$ cat src/rtl/instr_prefetch_buffer.sv
// Instruction prefetch buffer: streams sequential words from instruction memory ahead of the
// core's PC and flushes/restarts on any PC discontinuity.
module instr_prefetch_buffer #(
    parameter int unsigned DEPTH    = 4,
    parameter int unsigned PC_INC   = 1,
    parameter logic [31:0] RESET_PC = 32'h0
) (
    input  logic        clk,
    input  logic        reset,
    input  logic [31:0] pc_in,
    input  logic        consume,
    output logic [31:0] instruction,
    output logic        instr_valid,
    output logic        imem_req,
    output logic [31:0] imem_addr,
    input  logic        imem_ack,
    input  logic [31:0] imem_rdata
);

    localparam int unsigned PtrW = (DEPTH > 1) ? $clog2(DEPTH) : 1;
    localparam int unsigned CntW = PtrW + 1;
    localparam logic [CntW-1:0] Full = CntW'(DEPTH);
    localparam logic [31:0] Inc = 32'(PC_INC);

    typedef enum logic [1:0] {StIdle, StReq, StDrop} state_e;

    state_e          state_q, state_d;
    logic [31:0]     exp_pc_q, exp_pc_d;
    logic [31:0]     fetch_addr_q, fetch_addr_d;
    logic [31:0]     drop_addr_q, drop_addr_d;
    logic [CntW-1:0] count_q, count_d;
    logic [PtrW-1:0] rd_ptr_q, rd_ptr_d;
    logic [PtrW-1:0] wr_ptr_q, wr_ptr_d;
    logic [31:0]     mem_q [DEPTH];

    logic redirect;
    logic pop;
    logic push;

    assign redirect = (pc_in != exp_pc_q);
    assign pop      = consume && instr_valid;
    assign push     = (state_q == StReq) && imem_ack && !redirect;

    always_ff @(posedge clk or negedge reset) begin
        if (!reset) begin
            state_q      <= StIdle;
            exp_pc_q     <= RESET_PC;
            fetch_addr_q <= RESET_PC;
            drop_addr_q  <= RESET_PC;
            count_q      <= '0;
            rd_ptr_q     <= '0;
            wr_ptr_q     <= '0;
        end else begin
            state_q      <= state_d;
            exp_pc_q     <= exp_pc_d;
            fetch_addr_q <= fetch_addr_d;
            drop_addr_q  <= drop_addr_d;
            count_q      <= count_d;
            rd_ptr_q     <= rd_ptr_d;
            wr_ptr_q     <= wr_ptr_d;
        end
    end

    always_ff @(posedge clk) begin
        if (push) begin
            mem_q[wr_ptr_q] <= imem_rdata;
        end
    end

    // Buffer bookkeeping; a redirect flushes and suppresses both push and pop.
    always_comb begin
        exp_pc_d     = exp_pc_q;
        fetch_addr_d = fetch_addr_q;
        drop_addr_d  = drop_addr_q;
        count_d      = count_q;
        rd_ptr_d     = rd_ptr_q;
        wr_ptr_d     = wr_ptr_q;
        if (redirect) begin
            count_d      = '0;
            rd_ptr_d     = wr_ptr_q;
            exp_pc_d     = pc_in;
            fetch_addr_d = pc_in;
        end else begin
            if (pop) begin
                rd_ptr_d = rd_ptr_q + PtrW'(1);
                exp_pc_d = exp_pc_q + Inc;
            end
            if (push) begin
                wr_ptr_d     = wr_ptr_q + PtrW'(1);
                fetch_addr_d = fetch_addr_q + Inc;
            end
            count_d = count_q + CntW'(push) - CntW'(pop);
        end
        // The squashed request must stay on the bus at its original address until acked.
        if ((state_q == StReq) && !imem_ack && redirect) begin
            drop_addr_d = fetch_addr_q;
        end
    end

    always_comb begin
        state_d = state_q;
        unique case (state_q)
            StIdle: begin
                if (redirect || (count_q < Full)) begin
                    state_d = StReq;
                end
            end
            StReq: begin
                if (imem_ack) begin
                    if (redirect) begin
                        state_d = StReq;
                    end else begin
                        state_d = (count_d < Full) ? StReq : StIdle;
                    end
                end else if (redirect) begin
                    state_d = StDrop;
                end
            end
            StDrop: begin
                if (imem_ack) begin
                    state_d = StReq;
                end
            end
            default: state_d = StIdle;
        endcase
    end

    always_comb begin
        imem_req    = (state_q != StIdle);
        imem_addr   = (state_q == StDrop) ? drop_addr_q : fetch_addr_q;
        instr_valid = !redirect && (count_q != '0);
        instruction = instr_valid ? mem_q[rd_ptr_q] : 32'h0;
    end

endmodule
$ cat config.mk
export PLATFORM = asap7
export DESIGN_NAME = instr_prefetch_buffer
export DESIGN_NICKNAME = d
export VERILOG_FILES = /design/src/rtl/instr_prefetch_buffer.sv
export SDC_FILE = /design/constraint.sdc
export NUM_CORES = 1
export LEC_CHECK = 0
export BUFFER_PORTS_ARGS = -buffer_cell BUFx3_ASAP7_75t_R
export CORE_UTILIZATION = 35
export CORNER = BC
export CTS_BUF_LIST = BUFx8_ASAP7_75t_R
export DETAILED_ROUTE_END_ITERATION = 7
export PLACE_DENSITY = 0.59
export SLEW_MARGIN = 20
export SYNTH_ARGS = -nofsm -noshare
export SYNTH_HDL_FRONTEND = slang
export SYNTH_SLANG_ARGS = --single-unit
$ cat constraint.sdc
# times in ps, capacitances in fF
create_clock -name clk -period 260 [get_ports clk]
set_input_delay 26 -clock clk [delete_from_list [all_inputs] [get_ports clk]]
set_output_delay 26 -clock clk [all_outputs]
set_load 0.5 [all_outputs]
==> results of run 1 <==
==> per-layer routing <==
layer	global-route usage [%]	vias up	share of wire (%)
M1	-	5445	-
M2	22.2	8238	38
M3	19.0	856	49
M4	2.29	125	11
M5	1.79	0	2.8
M6	0	0	0
M7	0	-	0
==> layout by cell type, fill, tap and decap left out, drive strengths merged <==
cell	instances
OA211	65
XNOR2	34
AND5	32
OA21	131
DFFHQN	128
OR4	37
AOI21	64
AND3	42
OR5	17
AO21	98
AND2	71
XOR2	54
OAI21	9
AO22	2
OR3	37
OAI22	2
DFFASRHQN	105
NAND2	163
INV	117
AO32	2
NOR2	8
BUF	508
NOR3	4
OA31	1
OR2	16
TIEHI	105
==> per-stage QoR <==
| stage | total power [mW] | std cells | hold WS (ps) | setup WS [ps] |
|---|---|---|---|---|
| 4_1_cts | 3.68 | 1991 | 0.00819 | -67.5 |
| 3_5_place_dp | 2.37 | 1761 | 37.7 | -5.21 |
| 5_1_grt | 3.83 | 2020 | 0.257 | -76.0 |
| 2_1_floorplan | 2.10 | 1439 | 9.10 | -6.53 |
| 3_3_place_gp | 2.36 | 1761 | 37.6 | -4.04 |
| 6_report | 3.72 | 2020 | 3.46 | -82.8 |
==> power groups by stage <==
stage / Combinational (mW) / Sequential (mW) / Clock [mW]
finish: 0.962 / 1.53 / 1.23
global route: 0.998 / 1.54 / 1.29
CTS: 0.905 / 1.53 / 1.24
detailed placement: 0.803 / 1.56 / 0
global placement: 0.801 / 1.56 / 0
floorplan: 0.532 / 1.56 / 0
==> cell families (layout without fill, tap and decap cells) <==
| logic type | Yosys count | in the layout |
|---|---|---|
| other | 1 | 105 |
| AO/OA/AOI/OAI | 374 | 374 |
| AND/OR/NAND/NOR | 426 | 427 |
| XOR/XNOR | 88 | 88 |
| flip-flops | 233 | 233 |
| buffers and inverters | 213 | 625 |
==> worst max-delay path, delay by kind of cell (launching register included) <==
kind | cells | cell delay (ps)
AOI/OAI and AO/OA | 2 | 80
buffers and inverters | 2 | 41
DFF | 1 | 51
==> cell type report <==
cell class                 count  area share, %
multi-input combinational    889           41.1
sequential                   233           31.7
timing repair buffer         467           18.3
clock buffer                  41           2.95
tap                          168           2.01
inverter                     107           1.92
tie                          105           1.89
clock inverter                10          0.210
==> registers in the layout, indices dropped and copies added (netlist names) <==
| signal | flops |
|---|---|
| mem_q | 128 |
| exp_pc_q | 32 |
| wr_ptr_q | 2 |
| count_q | 3 |
| rd_ptr_q | 2 |
| state_q | 2 |
| fetch_addr_q | 32 |
| drop_addr_q | 32 |
==> worst min-delay path by stage <==
stage / slack, ps / depth (start not counted) / endpoint / from
2_1_floorplan: 9 / 0 / count_q[0] / reset
3_3_place_gp: 38 / 2 / state_q[1] / imem_ack
3_5_place_dp: 38 / 2 / state_q[1] / imem_ack
4_1_cts: 0.008 / 4 / mem_q[0][2] / imem_rdata[2]
5_1_grt: 0.3 / 4 / mem_q[0][5] / imem_rdata[5]
6_report: 3 / 4 / mem_q[0][31] / imem_rdata[31]
==> what timing repair did <==
| action | 4_1_cts | 5_1_grt |
|---|---|---|
| gates cloned | 19 | 15 |
| pin swaps | 25 | 39 |
| gates resized for setup | 113 | 99 |
| endpoints found under the hold margin | 233 | 6 |
| setup buffers | 13 | 12 |
| endpoints found under the setup margin | 176 | 294 |
| hold buffers | 147 | 4 |
==> impl_metrics.json, run 1 <==
{
  "run_status": "finished with violations",
  "failed_checks": "negative setup slack",
  "setup_tns_ps": -6834,
  "main_combinational_cell_family_by_area_after_synthesis": "simple AND/OR/NAND/NOR gates",
  "global_route.usage.total_pct": 9.33,
  "crit_slowest_cell": "OA211x2",
  "vias_per_cell": 7.26,
  "r2r_slack_ps": -35,
  "synthDominantCellAreaShare_pct": 21.6,
  "internal-power_mw": 2.64,
  "maxClockFrequency_ghz": 2.92,
  "tritoncts_clock_tree": "built",
  "layout-drive-gt1-share_pct": 51.0,
  "post_synth_fa_ha_maj_area_fraction_pct": 0,
  "tightest_slew_ps": 250,
  "die_w_um": 24.9,
  "route.m3.wl_um": 2460,
  "final_standard_cell_utilization_of_the_core_pct": 46.9,
  "power_leakage_nw": 179,
  "switching_pwr_mw": 1.08,
  "gp_routability_congestion": 0.552,
  "grt_pass1_vias": 13091,
  "min_path_type": "in -> reg",
  "final.period_utilization_pct": 132,
  "power.share.combinational_pct": 25.8,
  "cts.htree.levels": 1,
  "final-max-slew-violation-count": 0,
  "critPathLaunchType": "register",
  "power-per-cell-area_nw_per_um2": 15300,
  "crit_arrival_ps": 317,
  "detail_route.drc_violations": 0,
  "grt_overflow_total": 0,
  "finalSetupViolations": 263,
  "max-clock-path-buffers": 3,
  "synth_most_common_cell": "NAND2x1",
  "syn_area_um2": 184,
  "synth_top_area_cell": "DFFASRHQNx1",
  "synth_cell_type_count": 33,
  "synth-compound-area-share_pct": 21.5,
  "max-cap-violations": 0,
  "worst-path-max-fanout": 120,
  "postSynth.topFlopCell": "DFFHQNx1",
  "io-pin-count": 134,
  "rows": 84,
  "report.final.hold_viol_count": 0,
  "register_area_share_after_synthesis_pct": 41.9,
  "clock_tree.root_cell": "BUFx8",
  "wl_m2_um": 1900,
  "num-nets-final": 1899,
  "cp-endpoint": "instruction[8]",
  "m4WireLength_um": 539,
  "io_buffers": 133,
  "grt_first_pass_wirelength_um": 7330,
  "drt_first_pass_iters": 4,
  "synth_xor_xnor_area_share_pct": 7.70,
  "initial_core_util_pct": 35.4,
  "postRouteAntennaNets": 0,
  "number_of_filler_cells_placed_in_the_layout": 2508,
  "worst_ir_drop_vdd_mv": 4.45,
  "yosys_register_bits": 233,
  "final.min_clock_period_ps": 343,
  "post-route-worst-setup-slack_ps": -82.8,
  "total_via_count_in_the_routed_design": 14664,
  "switching_share_pct": 29.0,
  "synthesis.instances": 1335,
  "area_taken_by_multi_input_logic_gates_um2": 100,
  "grt_start_max_net_pins": 121,
  "tritoncts_num_sinks": 233,
  "startpoint": "rd_ptr_q[0]",
  "headroom_to_the_max_slew_limit_pct": 21.8,
  "placeableCoreArea_um2": 519,
  "die_area_um2": 622,
  "wl_per_cell_um": 2.49,
  "yosys-top-cells-area": "DFFASRHQNx1 22%, DFFHQNx1 20%, NAND2x1 7.7%",
  "required_ps": 234,
  "unrepaired_setup_endpoints_after_global_routing": "yes",
  "synth_simple_gate_area_share_pct": 21.5,
  "flow.area_growth_from_synthesis_pct": 32.3,
  "tritoncts.num_buffers": 28,
  "rr_endpoint": "mem_q[3][1]",
  "clock_share_of_power_pct": 33.1,
  "initialDrtViolationCount": 268,
  "die_height_um": 24.9,
  "num_antenna_cells": 0,
  "synth_warnings": 1,
  "worst-setup-path-type": "reg -> out",
  "cp_cell_sequence": "BUFx24 -> OA211x2 -> OA21x2 -> BUFx3",
  "insertion_delay_ps": 65,
  "layout.cell_area.non_filler_um2": 244,
  "register_area_um2": 77.1,
  "timing.reg2reg.worst_path_depth": 9,
  "place_area_um2": 210,
  "ff_to_ff_start": "exp_pc_q[8]",
  "power_frac_seq_pct": 41.1,
  "place_hpwl_um": 3080,
  "fin_worst_skew_ps": 5.50,
  "crit_path_end_kind": "primary output",
  "post_synth.cell_area_avg_um2": 0.138,
  "clk_transition_reported_paths_ps": 12,
  "wirelength_um": 5040,
  "netlist_top_cells_count": "163 x NAND2x1, 131 x OA21x2, 128 x DFFHQNx1",
  "critical_path.max_stage_delay_ps": 62,
  "synth-async-reset-ratio_pct": 45.1
}
No activity file was read; power rests on OpenSTA's default activity.
==> run 2, diff against run 1 <==
Settings changed: CTS_BUF_LIST BUFx8_ASAP7_75t_R to not set.
==> run 2 against run 1 <==
  * Sequential share of layout area rose by 0.47 points
  * Register-to-register slack improved by 3 ps
  * Die area did not move
  * The flow finishes with violations (max-slew violations, negative setup slack)
  * Non-clock buffer count fell by 11
  * Core utilization fell by 0.69 points
  * Count of clock-buffer cells in the layout fell by 20
  * Largest power group unchanged
  * Largest cell class unchanged
==> impl_metrics.json, run 2 (same netlist as run 1, synthesis figures left out) <==
{
  "final_common_cell": "BUFx3",
  "route.m3.wl_um": 2430,
  "wl_m2_um": 1860,
  "final.min_clock_period_ps": 380,
  "power-per-cell-area_nw_per_um2": 14900,
  "initialDrtViolationCount": 240,
  "worst_ir_drop_vdd_mv": 6.29,
  "unrepaired_setup_endpoints_after_global_routing": "yes",
  "place_hpwl_um": 3080,
  "layout.cell_area.non_filler_um2": 240,
  "initial_core_util_pct": 35.4,
  "failed_checks": "max-slew violations, negative setup slack",
  "clock_share_of_power_pct": 29.7,
  "num-nets-final": 1875,
  "critPathLaunchType": "register",
  "run_status": "finished with violations",
  "grt_use_m4_pct": 1.82,
  "worst-setup-path-type": "reg -> out",
  "grt_util_m2_pct": 22.2,
  "wl_per_cell_um": 2.47,
  "postRouteAntennaNets": 0,
  "grt_first_pass_wirelength_um": 7260,
  "grt_overflow_total": 0,
  "internal-power_mw": 2.49,
  "max-cap-violations": 0,
  "num_antenna_cells": 0,
  "grt_busiest_layer": "M2",
  "die_w_um": 24.9,
  "fin_worst_skew_ps": 6.85,
  "final.period_utilization_pct": 146,
  "rows": 84,
  "grt_pass1_vias": 12954,
  "global_route.usage.total_pct": 9.25,
  "crit_path_end_kind": "primary output",
  "cts.htree.levels": 1,
  "power_leakage_nw": 179,
  "report.final.hold_viol_count": 0,
  "worst-path-max-fanout": 120,
  "insertion_delay_ps": 65,
  "flow.area_growth_from_synthesis_pct": 30.4,
  "clk_transition_reported_paths_ps": 16,
  "power_frac_seq_pct": 42.8,
  "io-pin-count": 134,
  "die_height_um": 24.9,
  "layout-drive-gt1-share_pct": 50.1,
  "wirelength_um": 4910,
  "vias_per_cell": 7.32,
  "gr-usage-m3_pct": 19.0,
  "largest_reg_flops": 128,
  "placeableCoreArea_um2": 519,
  "grt_start_max_net_pins": 121,
  "layout_common_cells": "233 x BUFx3, 153 x NAND2x1, 142 x BUFx2, 131 x OA21x2, 128 x DFFHQNx1",
  "place_area_um2": 210,
  "crit_arrival_ps": 354,
  "timing.critical_path.max_delay_family": "compound AO/OA/AOI/OAI gates",
  "drt_first_pass_iters": 4,
  "crit_slowest_cell": "OA211x2",
  "number_of_filler_cells_placed_in_the_layout": 2521,
  "max-clock-path-buffers": 3,
  "tritoncts_num_sinks": 233,
  "switching_share_pct": 30.3,
  "gp_routability_congestion": 0.552,
  "power.share.combinational_pct": 27.5,
  "headroom_to_the_max_slew_limit_pct": -5.61,
  "maxClockFrequency_ghz": 2.63,
  "total_via_count_in_the_routed_design": 14525,
  "clock_tree.root_cell": "BUFx8",
  "min_path_type": "in -> reg",
  "switching_pwr_mw": 1.08,
  "tritoncts.num_buffers": 15,
  "tritoncts_clock_tree": "built",
  "tightest_slew_ps": 338,
  "critical_path.max_stage_delay_ps": 71,
  "final-max-slew-violation-count": 25,
  "detail_route.drc_violations": 0,
  "post-route-worst-setup-slack_ps": -120,
  "setup_tns_ps": -6964,
  "required_ps": 234,
  "cp_cell_sequence": "BUFx24 -> OA211x2 -> OA21x2 -> BUFx3",
  "m4WireLength_um": 479,
  "finalSetupViolations": 262,
  "die_area_um2": 622,
  "cp.buffers_inverters": 2,
  "io_buffers": 133,
  "max_flop_register": "mem_q"
}
## run 2: layout make-up
class	instances	area, µm²	area share (%)
timing repair buffer	456	44.1	18.4
tap	168	4.90	2.04
inverter	107	4.68	1.95
clock buffer	21	5.10	2.13
multi-input combinational	889	98.6	41.1
tie	105	4.59	1.91
sequential	233	77.1	32.1
clock inverter	4	0.816	0.340
## run 2: what timing repair did
action / CTS / global route
hold buffers: 136 / 3
hold endpoints to repair: 233 / 6
setup endpoints to repair: 203 / 296
gates resized for setup: 136 / 65
gates cloned: 25 / 8
pin swaps: 29 / 37
setup buffers: 19 / 9
## run 2: per-layer routing
layer	share of wire, %	vias to the layer above
M6	0	0
M3	49	837
M1	-	5385
M7	0	-
M2	38	8189
M5	2.8	0
M4	9.8	114
## run 2: worst paths after layout
| check | slack [ps] | startpoint | cells after the start | to |
|---|---|---|---|---|
| max in group asynchronous | 186 | reset | 5 | exp_pc_q[19] |
| worst max-delay path | -120 | rd_ptr_q[0] | 4 | instruction[9] |
| worst min-delay path | 2 | imem_rdata[3] | 4 | mem_q[0][3] |
| min in group asynchronous | 14 | reset | 5 | fetch_addr_q[10] |
| worst min register to register | 38 | drop_addr_q[16] | 1 | drop_addr_q[16] |
| worst max register to register | -32 | exp_pc_q[4] | 9 | mem_q[1][27] |
## run 2: worst register-to-register path, delay by kind of cell (launching register included)
kind | cells | stage delay, ps
buf+inv | 3 | 52
simple gates | 4 | 135
flops | 1 | 52
compound gates | 2 | 47
## run 2: power groups by stage
stage / Combinational [mW] / Sequential, mW / Clock [mW]
6_report: 0.981 / 1.53 / 1.06
5_1_grt: 1.02 / 1.53 / 1.10
4_1_cts: 0.896 / 1.53 / 1.07
3_5_place_dp: 0.803 / 1.56 / 0
3_3_place_gp: 0.801 / 1.56 / 0
2_1_floorplan: 0.532 / 1.56 / 0
## run 2: per-stage QoR
step | hold slack [ps] | cells | utilization (%) | total power [mW] | worst slack, ps
2_1_floorplan | 9.10 | 1439 | - | 2.10 | -6.53
3_3_place_gp | 37.6 | 1761 | 40.3 | 2.36 | -4.04
3_5_place_dp | 37.7 | 1761 | 40.3 | 2.37 | -5.21
4_1_cts | 0.133 | 1965 | 45.3 | 3.49 | -67.3
5_1_grt | -0.493 | 1983 | 46.2 | 3.65 | -74.4
6_report | 2.00 | 1983 | 46.2 | 3.57 | -120
==> run 3, diff against run 2 <==
Settings changed: CORE_ASPECT_RATIO set to 0.9, CORE_UTILIZATION 35 to 54, PLACE_DENSITY 0.59 to 0.81.
==> run 3 against run 2 <==
  * The run ends with negative setup slack unresolved
  * Critical path depth increased by 4
  * Count of clock-buffer cells in the layout increased by 24
  * Final cell count increased by 1.8%
  * Hold slack improved by 2.2 ps
  * Non-clock buffer count increased by 51
  * Design area increased by 0.30%
  * Via count increased by 3.9%
  * Global-route usage increased by 3.4 points
  * Clock power increased by 13%
  * Power increased by 3.6%
  * Fmax increased by 15%
  * Sequential share of layout area decreased by 0.097 points
==> impl_metrics.json, run 3 (same netlist as run 1, synthesis figures left out) <==
{
  "run_status": "finished with violations",
  "failed_checks": "negative setup slack",
  "grt_start_max_net_pins": 50,
  "whs_endpoint": "exp_pc_q[21]",
  "initial_core_util_pct": 54.9,
  "detail_route.drc_violations": 0,
  "layout-drive-gt1-share_pct": 51.5,
  "post-route-worst-setup-slack_ps": -71.8,
  "maxClockFrequency_ghz": 3.01,
  "drt_first_pass_iters": 4,
  "fin_worst_skew_ps": 6.29,
  "gp_routability_congestion": 0.585,
  "wl_per_cell_um": 2.36,
  "hold_path_startpoint": "pc_in[21]",
  "final.period_utilization_pct": 128,
  "die_area_um2": 419,
  "rr_endpoint": "mem_q[1][6]",
  "gr-usage-m3_pct": 26.0,
  "cp.buffers_inverters": 2,
  "io_buffers": 133,
  "layout_common_cells": "245 x BUFx3, 191 x BUFx2, 161 x NAND2x1, 131 x OA21x2, 128 x DFFHQNx1",
  "power-per-cell-area_nw_per_um2": 15400,
  "unrepaired_setup_endpoints_after_global_routing": "yes",
  "max-cap-violations": 0,
  "grt_first_pass_wirelength_um": 6900,
  "crit_arrival_ps": 306,
  "placeableCoreArea_um2": 335,
  "initialDrtViolationCount": 390,
  "num_antenna_cells": 0,
  "io-pin-count": 134,
  "cts.htree.levels": 1,
  "global_route.usage.total_pct": 12.6,
  "wirelength_um": 4770,
  "flow.area_growth_from_synthesis_pct": 30.8,
  "die_height_um": 19.5,
  "place_area_um2": 208,
  "critPathLaunchType": "register",
  "place_hpwl_um": 2890,
  "num-nets-final": 1939,
  "max-clock-path-buffers": 3,
  "clk_transition_reported_paths_ps": 13,
  "grt_use_m4_pct": 2.84,
  "r2r_slack_ps": -27,
  "crit_slowest_cell": "DFFASRHQNx1",
  "grt_util_m2_pct": 30.0,
  "required_ps": 234,
  "crit_path_end_kind": "primary output",
  "cp_cell_sequence": "XNOR2x2 -> OR4x1 -> OR5x1 -> OR3x2 -> NOR2x2 -> BUFx6f -> OA21x2 -> BUFx3",
  "final_standard_cell_utilization_of_the_core_pct": 71.8,
  "worst-setup-path-type": "reg -> out",
  "postRouteAntennaNets": 0,
  "critical_path.max_stage_delay_ps": 45,
  "max_flop_register": "mem_q",
  "clock_tree.root_cell": "BUFx4",
  "grt_overflow_total": 0,
  "layout.cell_area.non_filler_um2": 241,
  "timing.reg2reg.worst_path_depth": 10,
  "vias_per_cell": 7.48,
  "timing.critical_path.max_delay_family": "simple AND/OR/NAND/NOR gates",
  "finalSetupViolations": 260,
  "final-max-slew-violation-count": 0,
  "tritoncts.num_buffers": 27,
  "worst-path-max-fanout": 11,
  "timing.hold.worst_path_depth": 5,
  "grt_busiest_layer": "M2",
  "power_leakage_nw": 177,
  "tritoncts_num_sinks": 233,
  "largest_reg_flops": 128,
  "report.final.hold_viol_count": 0,
  "total_via_count_in_the_routed_design": 15086,
  "final_common_cell": "BUFx3",
  "min_path_type": "in -> reg",
  "tightest_slew_ps": 185,
  "rows": 64,
  "grt_pass1_vias": 13423,
  "worst_ir_drop_vdd_mv": 5.82,
  "headroom_to_the_max_slew_limit_pct": 42.3,
  "final.min_clock_period_ps": 332,
  "die_w_um": 21.5,
  "tritoncts_clock_tree": "built",
  "insertion_delay_ps": 75,
  "ff_to_ff_start": "exp_pc_q[19]"
}
-- run 3: changes by cell type in the layout (fill, tap and decap cells not counted), sizes merged --
cell | before | now
INV | 109 | 110
CKINVDC | 2 | 0
NOR3 | 3 | 4
BUF | 477 | 552
-- run 3: per-stage QoR --
step / worst slack [ps] / instances / hold WS (ps) / power [mW] / setup TNS, ps
2_1_floorplan: -6.53 / 1439 / 9.10 / 2.10 / -15.5
3_3_place_gp: -3.77 / 1720 / 38.1 / 2.34 / -182
3_5_place_dp: -4.77 / 1720 / 38.1 / 2.35 / -310
4_1_cts: -70.2 / 1967 / 0.112 / 3.59 / -2370
5_1_grt: -80.5 / 2018 / 0.0111 / 3.78 / -6840
6_report: -71.8 / 2018 / 4.17 / 3.69 / -5615
-- run 3: how the worst max path moves through the flow --
stage,from,end,slack (ps),depth (start not counted)
after global placement,exp_pc_q[1],instruction[3],-4,8
after CTS,exp_pc_q[19],instruction[16],-70,8
after global routing,exp_pc_q[19],instruction[3],-81,8
after detailed placement,exp_pc_q[1],mem_q[3][26],-5,8
after floorplan,fetch_addr_q[7],fetch_addr_q[31],-7,7
final,exp_pc_q[19],instruction[16],-72,8
-- run 3: area by class of cell --
| class | instances | area (µm²) |
|---|---|---|
| clock inverter | 3 | 0.219 |
| tap | 128 | 3.73 |
| multi-input combinational | 890 | 96.0 |
| sequential | 233 | 77.1 |
| tie | 105 | 4.59 |
| fill | 1402 | 94.3 |
| timing repair buffer | 507 | 47.2 |
| inverter | 107 | 4.69 |
| clock buffer | 45 | 7.09 |
-- run 3: repair_timing --
item,CTS,global route
endpoints found under the setup margin,127,274
setup buffers,19,17
pin swaps,25,22
cloned,9,26
endpoints found under the hold margin,244,16
hold buffers,173,10
gates resized for setup,35,122
-- run 3: where the power goes --
group          total, mW  switching [mW]  internal, mW
logic              0.964           0.463         0.501
registers           1.53          0.0995          1.43
clock network       1.20           0.502         0.698
-- run 3: worst reg2reg max path: cells and delay by family (launching register included) --
kind | cells | stage delay (ps)
flops | 1 | 45
compound gates | 1 | 18
xor+xnor | 1 | 28
simple gates | 4 | 123
buf+inv | 4 | 65
-- run 3: per-layer routing --
metal  share of wire, %  wire, µm
M2                   32      1540
M3                   50      2360
M4                   15       715
M5                  3.0       142
M6                0.063         3
M7                    0         0
